**src/rtl/apb_spi_flash_ctrl.sv**
```systemverilog
// APB slave driving a mode-0 SPI flash one byte at a time.
// Ports: pclk/preset (sync, active-high), APB psel/penable/pwrite/paddr/pwdata/pready/prdata/pslverr, flash cs_n/sck/mosi/miso.
module apb_spi_flash_ctrl #(
    parameter logic [15:0] CLKDIV_RESET = 16'h0001
) (
    input  logic        pclk,
    input  logic        preset,
    input  logic        psel,
    input  logic        penable,
    input  logic        pwrite,
    input  logic [7:0]  paddr,
    input  logic [31:0] pwdata,
    output logic        pready,
    output logic [31:0] prdata,
    output logic        pslverr,
    output logic        flash_cs_n,
    output logic        flash_sck,
    output logic        flash_mosi,
    input  logic        flash_miso
);

    localparam logic [1:0] ST_IDLE  = 2'd0;
    localparam logic [1:0] ST_SHIFT = 2'd1;
    localparam logic [1:0] ST_DONE  = 2'd2;

    logic [1:0]  state;
    logic [15:0] clk_div;
    logic        cs_n;
    logic [7:0]  rx_data;
    logic        busy;
    logic        rx_valid;
    logic [7:0]  tx_shift;
    logic [7:0]  rx_shift;
    logic [15:0] hcnt;
    logic [4:0]  ecnt;
    logic        sck;

    logic [5:0] word;
    logic       access;
    logic       addr_bad;
    logic       busy_err;
    logic       wr_ok;
    logic       rd_data;
    logic       unused_bits;

    assign word     = paddr[7:2];
    assign access   = psel & penable;
    assign addr_bad = (word > 6'd3);
    // DATA and CS_N are locked while a byte is on the wire
    assign busy_err = pwrite & busy & ((word == 6'd1) | (word == 6'd2));
    assign wr_ok    = access & pwrite & ~addr_bad & ~busy_err;
    assign rd_data  = access & ~pwrite & (word == 6'd1);

    assign pready     = access;
    assign pslverr    = access & (addr_bad | busy_err);
    assign flash_cs_n = cs_n;
    assign flash_sck  = sck;
    assign flash_mosi = (state == ST_SHIFT) & tx_shift[7];

    assign unused_bits = ^{pwdata[31:16], paddr[1:0]};

    always_comb begin
        prdata = 32'd0;
        if (access & ~addr_bad) begin
            case (word)
                6'd0:    prdata = {16'd0, clk_div};
                6'd1:    prdata = {24'd0, rx_data};
                6'd2:    prdata = {31'd0, cs_n};
                6'd3:    prdata = {30'd0, rx_valid, busy};
                default: prdata = 32'd0;
            endcase
        end
    end

    always_ff @(posedge pclk) begin
        if (preset) begin
            state    <= ST_IDLE;
            clk_div  <= CLKDIV_RESET;
            cs_n     <= 1'b1;
            rx_data  <= 8'h00;
            busy     <= 1'b0;
            rx_valid <= 1'b0;
            tx_shift <= 8'h00;
            rx_shift <= 8'h00;
            hcnt     <= 16'd0;
            ecnt     <= 5'd0;
            sck      <= 1'b0;
        end else begin
            if (wr_ok && word == 6'd0)
                clk_div <= pwdata[15:0];
            if (wr_ok && word == 6'd2)
                cs_n <= pwdata[0];
            // set in DONE wins over clear-on-read
            if (rd_data)
                rx_valid <= 1'b0;

            case (state)
                ST_IDLE: begin
                    if (wr_ok && word == 6'd1) begin
                        state    <= ST_SHIFT;
                        busy     <= 1'b1;
                        tx_shift <= pwdata[7:0];
                        hcnt     <= clk_div;
                        ecnt     <= 5'd0;
                        sck      <= 1'b0;
                    end
                end
                ST_SHIFT: begin
                    if (hcnt == 16'd0) begin
                        sck  <= ~sck;
                        hcnt <= clk_div;
                        ecnt <= ecnt + 5'd1;
                        if (!sck)
                            rx_shift <= {rx_shift[6:0], flash_miso};
                        else
                            tx_shift <= {tx_shift[6:0], 1'b0};
                        if (ecnt == 5'd15)
                            state <= ST_DONE;
                    end else begin
                        hcnt <= hcnt - 16'd1;
                    end
                end
                ST_DONE: begin
                    rx_data  <= rx_shift;
                    busy     <= 1'b0;
                    rx_valid <= 1'b1;
                    state    <= ST_IDLE;
                end
                default: state <= ST_IDLE;
            endcase
        end
    end

endmodule
```
**config.mk**
```make
export PLATFORM = ihp-sg13g2
export DESIGN_NAME = apb_spi_flash_ctrl
export DESIGN_NICKNAME = d
export VERILOG_FILES = /design/src/rtl/apb_spi_flash_ctrl.sv
export SDC_FILE = /design/constraint.sdc
export NUM_CORES = 1
export LEC_CHECK = 0
export ABC_AREA = 1
export BUFFER_PORTS_ARGS = -buffer_cell sg13g2_buf_2
export CAP_MARGIN = 5
export CORE_MARGIN = 24
export CORE_UTILIZATION = 60
export DETAILED_ROUTE_END_ITERATION = 7
export PLACE_DENSITY = 0.95
export SETUP_SLACK_MARGIN = 0.1
export SYNTH_ARGS = -nofsm -noshare
export SYNTH_HDL_FRONTEND = slang
export SYNTH_SLANG_ARGS = --single-unit
```
**constraint.sdc**
```tcl
create_clock -name pclk -period 4.95 [get_ports pclk]
set_clock_uncertainty 0.05 [all_clocks]
set_input_delay 0.495 -clock pclk [delete_from_list [all_inputs] [get_ports pclk]]
set_output_delay 0.495 -clock pclk [all_outputs]
set_load 0.03 [all_outputs]
```
Word-level counts from Yosys, hierarchy flattened
Cells that the tools add are included.
{"block": "classes", "n_addsub": 2, "order_cmp": 1, "n_eq_ne": 10, "muxes": 23, "n_bitwise": 17, "n_reduce_logical": 15}
{"cell": "$pmux 16 s4", "n": 1}
{"cell": "$mux 16", "n": 3}
{"cell": "$pmux 16 s2", "n": 1}
{"cell": "$mux 8", "n": 3}
{"cell": "$logic_not 16->1", "n": 1}
{"cell": "$pmux 8 s2", "n": 1}
{"cell": "$sub 16x1->16 const B", "n": 1}
{"cell": "$eq 6x2->1 const B", "n": 2}
{"cell": "$and 1x1->1", "n": 11}
{"cell": "$mux 5", "n": 2}
{"cell": "$pmux 5 s2", "n": 1}
{"cell": "$reduce_and 3->1", "n": 3}
{"cell": "$eq 6x1->1 const B", "n": 1}
{"cell": "$gt 6x2->1 const B", "n": 1}
{"cell": "$logic_not 6->1", "n": 1}
{"cell": "$mux 2", "n": 3}
{"cell": "$reduce_bool 2->1", "n": 3}
{"cell": "$add 5x1->5 const B", "n": 1}
{"cell": "$eq 5x4->1 const B", "n": 1}
{"cell": "$mux 1", "n": 5}
{"cell": "$ne 2x1->1 const B", "n": 2}
{"cell": "$ne 2x2->1 const B", "n": 2}
{"cell": "$not 1->1", "n": 4}
{"cell": "$pmux 1 s2", "n": 2}
{"cell": "other kinds (8)", "n": 12}
{"block": "totals", "ff_bits": 67, "in_bits": 46, "output_inout_bits": 37, "elab_cells": 79}

Logic depth before layout (Yosys ltp)
Gate-level depths: netlist of run 1.
{"block": "logic_depth", "word_depth": 8, "ltp_mapped": 15, "depth_no_buf": 14}

Least setup slack after synthesis of run 1
No wires, ideal clock.
{"block": "synth_timing", "path_type": "input to register", "start": "input penable", "end": "register tx_shift[1]", "setup_time_ps": 118, "arrival_ps": 2106, "t_required_ps": 4782, "setup_slack_ps": 2676, "cell_stages": 13, "path_buffers": 1, "cell_sequence": "nand2_1 > inv_1 > nand2_1 > nor2_1 > nand3_1 > nand3_1 > nand2_1 > inv_1 > buf_1 > nand2_2 > nor2_2 > nand2_1 > nor2b_1"}
{"block": "synth_via", "elab_chain_len": 7}
{"element": "start, declared", "line_no": "9", "rtl": "input logic penable,"}
{"element": "$and 1x1->1", "line_no": "47", "rtl": "assign access = psel & penable;"}
{"element": "named net pready", "line_no": "13", "rtl": "output logic pready,"}
{"element": "$and 1x1->1 (3 in a row)", "line_no": "51", "rtl": "assign wr_ok = access & pwrite & ~addr_bad & ~busy_err;"}
{"element": "$logic_and 1x1->1", "line_no": "99", "rtl": "if (wr_ok && word == 6'd1) begin"}
{"element": "$ne 2x2->1 (no source line)"}
{"element": "$reduce_and 4->1 (no source line)"}
{"element": "end signal, assigned", "line_no": "102", "rtl": "tx_shift <= pwdata[7:0];"}
{"element": "end signal, assigned", "line_no": "116", "rtl": "tx_shift <= {tx_shift[6:0], 1'b0};"}
{"element": "end, declared", "line_no": "32", "rtl": "logic [7:0] tx_shift;"}
The timed path passes the listed nets, and every way through them passes these cells.
A chain may end at the register's enable or synchronous reset.

Final worst setup path of run 1
{"block": "layout_timing", "start": "register hcnt[0]", "end": "register tx_shift[7]"}
{"block": "layout_via", "elab_chain_len": 3}
{"element": "start, declared", "line_no": "34", "rtl": "logic [15:0] hcnt;"}
{"element": "start signal, assigned", "line_no": "103", "rtl": "hcnt <= clk_div;"}
{"element": "start signal, assigned", "line_no": "111", "rtl": "hcnt <= clk_div;"}
{"element": "start signal, assigned", "line_no": "120", "rtl": "hcnt <= hcnt - 16'd1;"}
{"element": "$logic_not 16->1", "line_no": "109", "rtl": "if (hcnt == 16'd0) begin"}
{"element": "$ne 2x1->1 (no source line)"}
{"element": "$reduce_and 4->1 (no source line)"}
Every way passes these cells.

==> out/qor.yml, run 1 <==
synthesis:
  synth-main-ff-cell: "dfrbpq_1"
  synth_cell_types: 25
  synthXorXnorAreaFrac_pct: 1.946
  yosysSeqAreaShare_pct: 48.88
  synth.avg_cell_area_sq_um: 13.82
  synth_top_area_share_pct: 48.88
  synthMostInstantiatedCell: "nand2_1"
  syn_area_sq_um: 6715
  syn_inst: 486
  yosys.area_share.simple_pct: 23.35
  synth_compound_area_share_pct: 16.21
  yosys_warnings: 1
  yosys-top-cells-area: "dfrbpq_1 49%, a21oi_1 7.7%, nand2_1 7.7%"
  synth_comb_area_leader: "simple AND/OR/NAND/NOR gates"
  yosysTopAreaCell: "dfrbpq_1"
  synth_common_cells: "71 x nand2_1, 67 x dfrbpq_1, 62 x inv_1, 57 x a21oi_1, 52 x o21ai_1"
  ys_seq_elements: 67
  synth_mux_area_share_pct: 0
run:
  cap_violations: 0
worst_setup_path:
  reg2reg_slack_ns: 2.48
  cp-start-kind: "register"
  cpPeakStageDelay_ns: 0.32
  setup.worst_path.class: "register to register"
  crit_fanout: 8
  slowest_stage: "nand3_1"
  critPathBufInv: 0
  cp-end-kind: "register"
  reg2reg_from: "hcnt[0]"
  required_ns: 5.11
  cp.arrival_ns: 2.63
  startpoint: "hcnt[0]"
  path_cells: "nor2_2 -> nand3_1 -> nor3_2 -> nand3_1 -> nor3_2 -> nand3_1 -> nor3_2 -> nand3_1 -> nand2_2 -> nand3_1 -> nand2_1 -> nand2_1 -> nor2b_1"
  path_delay_family: "simple AND/OR/NAND/NOR gates"
  cp_common_cell: "nand3_1"
floorplanning:
  die_area_sq_um: 23650
  fp.dieW_um: 153.8
  rows: 27
  start_util_pct: 62.31
  core_area_sq_um: 10780
  pin_count: 83
  tap_cells: 0
  die_h_um: 153.8
pwr:
  p_total_mw: 1.190
  power_density_nw_per_um2: 146.0
  p_leak_nw: 208.3
  vdd_drop_max_mv: 2.191
detailed_routing:
  drc: 0
  dr.pass1.iters: 5
  first_iter_violations: 262
  metal2_length_um: 7511
  wl_um: 14170
  wl_metal4_um: 1239
  avgRoutedWirePerCell_um: 22.14
  ant_nets: 0
  wl_metal3_um: 5394
  viasPerCell: 5.588
  vias: 3576
finish:
  layoutNonFillerInstCount: 640
  fin_nets: 675
  syn2layout_area_growth_pct: 21.43
  antennaDiodeCount: 0
  layout-drive-gt1-share_pct: 11.41
  postLayoutCoreUtil_pct: 75.66
sta:
  drv_fanout: 1
  period_needed_ns: 2.474
  maxSlewHeadroom_pct: 86.80
  setup-violations-final: 0
  min_period_over_period_pct: 49.97
  clock.fmax_mhz: 404.3
  setup_tns_ns: 0
  rsz0062_at_grt: "no"
  worst_slew_pin_slew_ns: 0.3309
  hold_violations: 0
  slew_violations: 0
clocking:
  ctsHoldBuffers: 0
  cts.clk_slew.worst_paths_ns: 0.03
  cts_sinks: 67
  cts_setup_buffers: 0
  insertion_delay_ns: 0.33
  cts_resized: 0
  clk_path_buf_depth: 2
  cts-root-buf: "buf_4"
  cts_tree: "built"
  htree_levels: 4
  cts_buffers: 17
grt:
  grt_pass1_wl_um: 22070
  grt_pass1_vias: 3452
  grt_max_degree: 17
  antenna_found_initial: 0
  grt_remaining_overflow: 0
  grt_use_total_pct: 8.257
run_status:
  status: "finished, violations left"
  violations: "fanout limit"
placement:
  dp_hpwl_um: 10870
  place.gp.congestion: 0.5633
  place_inst: 610
  port_buffers: 48
hold_path:
  hp-class: "primary input to register"
  min_from: "preset"
area by class of cell:
type / count / area [sq um]
flip-flops and latches: 67 / 3282
fillers: 486 / 2624
inverters: 62 / 337.5
repair buffers: 82 / 682.2
multi-input cells: 316 / 2787
clock buffers: 17 / 391.9
tie cells: 83 / 602.4
clock inverters: 13 / 70.76
final timing paths:
check	end	depth (start not counted)
setup / recovery	tx_shift[7]	13
hold / removal	ecnt[0]	2
setup reg to reg	tx_shift[7]	13
hold reg to reg	hcnt[3]	2
cell families after synthesis:
| logic type | Yosys count |
|---|---|
| xor gates and xnor gates | 9 |
| DFF | 67 |
| AOI/OAI and AO/OA | 118 |
| buffers and inverters | 101 |
| other | 2 |
| and+or+nand+nor | 189 |
routing by layer:
metal	vias to the layer above	global-route usage (%)	share of wire, %
Metal3	192	11.24	38
Metal1	1837	-	-
Metal5	-	0	0.17
Metal2	1543	22.58	53
Metal4	4	0.6133	8.7
power breakdown:
| part | total, mW | internal [mW] | switching (mW) |
|---|---|---|---|
| Combinational | 0.0474 | 0.0124 | 0.0349 |
| Sequential | 0.733 | 0.732 | 0.000696 |
| Clock | 0.410 | 0.251 | 0.158 |
| Total | 1.19 | 0.996 | 0.194 |
layout by cell type (no fill, tap or decap), drive strengths merged:
master,Yosys,final
dfrbpq,67,67
nor2,32,32
inv,62,75
tiehi,1,67
nor4,1,1
xnor2,5,5
nand4,2,2
a22oi,8,8
xor2,4,4
o21ai,52,52
nor3,19,19
nand2,74,74
tielo,1,16
a21oi,57,57
nand3,41,41
nor2b,14,14
nand2b,4,4
buf,39,99
a21o,1,1
and2,2,2
flip-flops by register name, summed over array words and instances (netlist names):
signal,flops
state,2
busy,1
ecnt,5
rx_data,8
tx_shift,8
rx_shift,8
flash_sck,1
hcnt,16
clk_div,16
rx_valid,1
flash_cs_n,1
stage by stage:
stage	hold WS [ns]	setup WS, ns	instance area (sq um)
final	0.2565	2.476	8154
after detailed placement	0.2442	2.441	7691
after global placement	0.2360	2.636	7691
after global routing	0.2319	2.208	8154
after floorplan	0.2192	2.676	7303
after CTS	0.2449	2.510	8154
Note: power is estimated with default switching activity, not from simulation.
==> inputs of run 2 (changes only) <==
Settings changed: CORE_UTILIZATION 60 to 50, PLACE_DENSITY 0.95 to 0.85.
Clock period 4.95 ns to 2.23 ns, I/O delays scaled along.
==> run 2 against run 1 <==
  * The flow still finishes with violations (fanout limit)
  * Count of clock-buffer cells in the layout stayed put
  * Critical path depth is 1 higher
  * Final cell count rose by 3.0%
  * First-iteration DRC count down 21%
  * Combinational power up 130%
  * Register-to-register slack got worse by 2.3 ns
  * Clock power grew 120%
  * Via count decreased by 0.53%
  * Die area rose by 14%
  * Total power up 120%
  * Sequential share of layout area decreased by 0.80 points
  * Critical path type unchanged
  * Critical endpoint is now tx_shift[1]
==> out/qor.yml, run 2 (synthesized netlist as in run 1, its figures left out) <==
floorplanning:
  tap_cells: 0
  start_util_pct: 51.19
  pin_count: 83
  rows: 30
  fp.dieW_um: 163.9
  die_h_um: 163.9
  die_area_sq_um: 26860
  core_area_sq_um: 13120
sta:
  maxSlewHeadroom_pct: 90.63
  clock.fmax_mhz: 478.6
  hold_violations: 0
  worst_slew_pin_slew_ns: 0.2348
  fin_hold_ws_ns: 0.04652
  min_period_over_period_pct: 93.69
  slew_violations: 0
  setup_tns_ns: 0
  timing.final.ws_setup_ns: 0.1408
  drv_fanout: 1
  rsz0062_at_grt: "yes"
  period_needed_ns: 2.089
  setup-violations-final: 0
grt:
  grt_pass1_vias: 3522
  grt_use_total_pct: 6.993
  grt_max_degree: 17
  grt_remaining_overflow: 0
  grt_pass1_wl_um: 21650
  antenna_found_initial: 0
pwr:
  vdd_drop_max_mv: 7.560
  power_density_nw_per_um2: 317.7
  p_leak_nw: 339.6
finish:
  layout_commonest_cell: "inv_1"
  reg_top3: "clk_div x16, hcnt x16"
  antennaDiodeCount: 0
  fill_cells: 684
  fin_nets: 694
  final_cell_mix: "75 x inv_1, 71 x nand2_1, 67 x tiehi, 66 x dfrbpq_1, 57 x a21oi_1"
  syn2layout_area_growth_pct: 23.97
  postLayoutCoreUtil_pct: 63.46
  seqCellArea_sq_um: 3284
  multiInputGateArea_sq_um: 2787
  layout-drive-gt1-share_pct: 12.14
clocking:
  cts_sinks: 67
  cts_tree: "built"
  insertion_delay_ns: 0.33
  cts.clk_slew.worst_paths_ns: 0.03
  cts_buffers: 17
  clk_path_buf_depth: 2
  cts-root-buf: "buf_4"
  htree_levels: 4
worst_setup_path:
  required_ns: 2.40
  cp-start-kind: "register"
  cp.arrival_ns: 2.26
  critPathBufInv: 1
  path_cells: "nor2_2 -> nand3_1 -> nor3_2 -> nand3_1 -> nor3_2 -> nand3_1 -> nor3_2 -> nand3_1 -> buf_4 -> nand2_2 -> nand2_2 -> nor2_2 -> nand2_1 -> nor2b_1"
  cpPeakStageDelay_ns: 0.20
  path_delay_family: "simple AND/OR/NAND/NOR gates"
  crit_fanout: 8
  startpoint: "hcnt[1]"
  reg2reg_from: "hcnt[1]"
  cp_common_cell: "nand3_1"
  setup.worst_path.class: "register to register"
  slowest_stage: "dfrbpq_1"
  cp-end-kind: "register"
detailed_routing:
  wl_um: 13760
  drc: 0
  viasPerCell: 5.398
  vias: 3557
  avgRoutedWirePerCell_um: 20.87
  ant_nets: 0
  dr.pass1.iters: 5
  first_iter_violations: 207
placement:
  dp_hpwl_um: 10730
  pre_cts_ws_ns: 0.1755
  port_buffers: 48
  place.gp.congestion: 0.5155
run_status:
  status: "finished, violations left"
  violations: "fanout limit"
run:
  cap_violations: 0
hold_path:
  hp-class: "primary input to register"
  min_from: "pwdata[8]"
## run 2: cell types whose count changed in the layout (fill, tap and decap cells not counted), sizes merged
cell,delta
dlygate4sd3,+1
buf,+18
## run 2: power breakdown
part	switching (mW)	internal, mW	total, mW
logic	0.0763	0.0303	0.107
registers	0.00148	1.63	1.63
clock network	0.353	0.557	0.910
total	0.431	2.21	2.64
## run 2: through the flow
step                cells  area (sq um)  total power, mW
floorplan             567          7303            1.715
CTS                   646          8212            2.648
detailed placement    615          7733            1.742
finish                659          8324            2.644
global placement      615          7733            1.740
global route          659          8324            2.717
## run 2: per-layer routing
metal / part of all wire [%] / wire, um / up-vias / GRT usage, %
Metal1: - / - / 1880 / -
Metal2: 58 / 7911 / 1538 / 19.12
Metal3: 37 / 5098 / 136 / 9.747
Metal4: 5.4 / 736 / 3 / 0.2209
Metal5: 0.080 / 11 / - / 0
## run 2: worst register-to-register path, delay by kind of cell, from the launching register on
family / cells / stage delay, ns
simple gates: 13 / 1.62
flops: 1 / 0.20
buf+inv: 1 / 0.10
## run 2: repair_timing
action / in CTS / in global routing
setup buffers: 0 / 13
endpoints found under the hold margin: 2 / 0
resized for setup: 0 / 4
hold buffers: 1 / 0
setup endpoints to repair: 0 / 37
## run 2: final timing paths
path / slack (ns) / cells after the start / to
worst min register to register: 0.25 / 2 / rx_data[0]
worst min-delay path: 0.05 / 3 / clk_div[8]
worst max register to register: 0.14 / 14 / tx_shift[1]
worst max-delay path: 0.14 / 14 / tx_shift[1]
## run 2: cell type report
cell class | instances | share of cell area [%]
Clock inverter | 13 | 0.8500
Timing Repair Buffer | 101 | 10.22
Multi-Input combinational cell | 316 | 33.48
Clock buffer | 17 | 4.708
Sequential cell | 67 | 39.45
Tie cell | 83 | 7.236
Inverter | 62 | 4.054
==> inputs of run 3 (changes only) <==
Settings changed: CORE_ASPECT_RATIO from default to 0.7.
==> run 3 against run 2 <==
  * Highest routed layer is now Metal4
  * Register-to-register slack gained 0.11 ns
  * Die area rose by 0.66%
  * Critical path type unchanged
  * Wire length rose by 0.18%
  * First-iteration DRC count rose by 14%
  * Core utilization increased by 0.18 points
  * Global-route usage fell by 0.055 points
  * The flow still finishes with violations (fanout limit)
  * Flip-flop and latch count unchanged
  * Non-clock buffer count is 1 lower
==> out/qor.yml, run 3 (synthesized netlist as in run 1, its figures left out) <==
finish:
  final_cell_mix: "75 x inv_1, 70 x nand2_1, 67 x tiehi, 66 x dfrbpq_1, 57 x a21oi_1"
  fin_nets: 693
  layout-drive-gt1-share_pct: 12.16
  layoutNonFillerInstCount: 658
  design_area_sq_um: 8314
  layout_commonest_cell: "inv_1"
  antennaDiodeCount: 0
  reg_top3: "clk_div x16, hcnt x16"
  fill_cells: 673
  syn2layout_area_growth_pct: 23.80
sta:
  period_needed_ns: 1.983
  clock.fmax_mhz: 504.4
  worst_slew_pin_slew_ns: 0.3364
  rsz0062_at_grt: "yes"
  min_period_over_period_pct: 88.91
  slew_violations: 0
  setup-violations-final: 0
  fin_hold_ws_ns: 0.04326
  hold_violations: 0
  maxSlewHeadroom_pct: 86.58
  setup_tns_ns: 0
  drv_fanout: 1
clocking:
  cts_buffers: 17
  clk_path_buf_depth: 2
  cts.clk_slew.worst_paths_ns: 0.03
  insertion_delay_ns: 0.34
  cts_sinks: 67
  cts_tree: "built"
  cts-root-buf: "buf_4"
  htree_levels: 4
pwr:
  p_total_mw: 2.654
  pwr-share-seq_pct: 61.3
  vdd_drop_max_mv: 4.952
  clock_power_share_pct: 34.6
  comb_power_share_pct: 4.1
  p_switching_mw: 0.4390
  cellInternalPower_mw: 2.214
  p_leak_nw: 339.4
  power_density_nw_per_um2: 319.2
  swShare_pct: 16.54
hold_path:
  min_from: "pwdata[0]"
  hold-path-endpoint: "flash_cs_n"
  holdPathStages: 3
  hp-class: "primary input to register"
floorplanning:
  die_area_sq_um: 27040
  start_util_pct: 51.40
  fp.dieW_um: 186.5
  pin_count: 83
  die_h_um: 145.0
  tap_cells: 0
  rows: 25
  core_area_sq_um: 13060
detailed_routing:
  vias: 3488
  first_iter_violations: 235
  avgRoutedWirePerCell_um: 20.94
  ant_nets: 0
  drc: 0
  dr.pass1.iters: 4
  viasPerCell: 5.301
  wl_um: 13780
worst_setup_path:
  reg2reg_from: "hcnt[1]"
  cp-start-kind: "register"
  worstReg2RegEnd: "tx_shift[1]"
  startpoint: "hcnt[1]"
  ff2ff_path_depth: 14
  reg2reg_slack_ns: 0.25
  setup.worst_path.class: "register to register"
  required_ns: 2.40
  crit_fanout: 8
  cp-end-kind: "register"
  cp.arrival_ns: 2.16
grt:
  grt_pass1_wl_um: 21720
  grt_max_degree: 17
  grt_pass1_vias: 3477
  grt_use_total_pct: 6.937
  grt_remaining_overflow: 0
  antenna_found_initial: 0
run_status:
  violations: "fanout limit"
  status: "finished, violations left"
placement:
  port_buffers: 48
  placed_area_sq_um: 7753
  place.gp.congestion: 0.5490
  dp_hpwl_um: 11020
  place_inst: 618
run:
  cap_violations: 0
==> run 3: cell types whose count changed in the layout (fill, tap and decap cells not counted) <==
cell / delta
buf_4: -1
nand2_1: -1
nand2_2: +1
==> run 3: how the worst max path moves through the flow <==
stage / to / slack (ns)
global placement: hcnt[0] / 0.27
finish: tx_shift[1] / 0.25
floorplan: tx_shift[1] / 0.23
CTS: hcnt[0] / 0.20
global route: tx_shift[1] / 0.09
detailed placement: hcnt[0] / 0.24
==> run 3: what timing repair did <==
| item | 4_1_cts | 5_1_grt |
|---|---|---|
| endpoints found under the hold margin | 2 | 0 |
| hold buffers | 1 | 0 |
| setup buffers | 0 | 9 |
| endpoints found under the setup margin | 0 | 39 |
| gates resized for setup | 0 | 4 |
==> run 3: layout make-up <==
| cell class | count | area (sq um) | share of cell area, % |
|---|---|---|---|
| clock buffers | 17 | 391.9 | 4.714 |
| clock inverters | 13 | 70.76 | 0.8512 |
| inverters | 62 | 337.5 | 4.059 |
| multi-input cells | 316 | 2791 | 33.57 |
| flip-flops and latches | 67 | 3284 | 39.50 |
| tie cells | 83 | 602.4 | 7.246 |
| repair buffers | 100 | 836.4 | 10.06 |
==> run 3: routing by layer <==
metal	wire length [um]	global-route usage, %
Metal2	7187	16.60
Metal3	6338	11.58
Metal4	255	0.03252
Metal5	0	0
==> run 3: power by group through the flow <==
stage | sequential (mW) | combinational [mW] | clock (mW)
after floorplan | 1.64 | 0.0711 | 0
after global placement | 1.64 | 0.0973 | 0
after detailed placement | 1.64 | 0.0993 | 0
after CTS | 1.63 | 0.101 | 0.934
after global routing | 1.63 | 0.119 | 0.995
final | 1.63 | 0.108 | 0.919
==> run 3: metrics by stage <==
stage / util, % / setup WS [ns]
finish: 63.64 / 0.2474
global route: 63.64 / 0.08850
CTS: 63.01 / 0.2045
detailed placement: 59.35 / 0.2376
global placement: 59.35 / 0.2697
floorplan: - / 0.2281
==> run 3: critical path: stages (launching register included) <==
cell	delay (ns)
dfrbpq_1	0.20
nor2_2	0.09
nand3_1	0.13
nor3_2	0.10
nand3_1	0.15
nor3_2	0.13
nand3_1	0.15
nor3_2	0.14
nand3_1	0.11
buf_4	0.10
nand2_2	0.07
nand2_2	0.09
nor2_2	0.18
nand2_1	0.09
nor2b_1	0.09
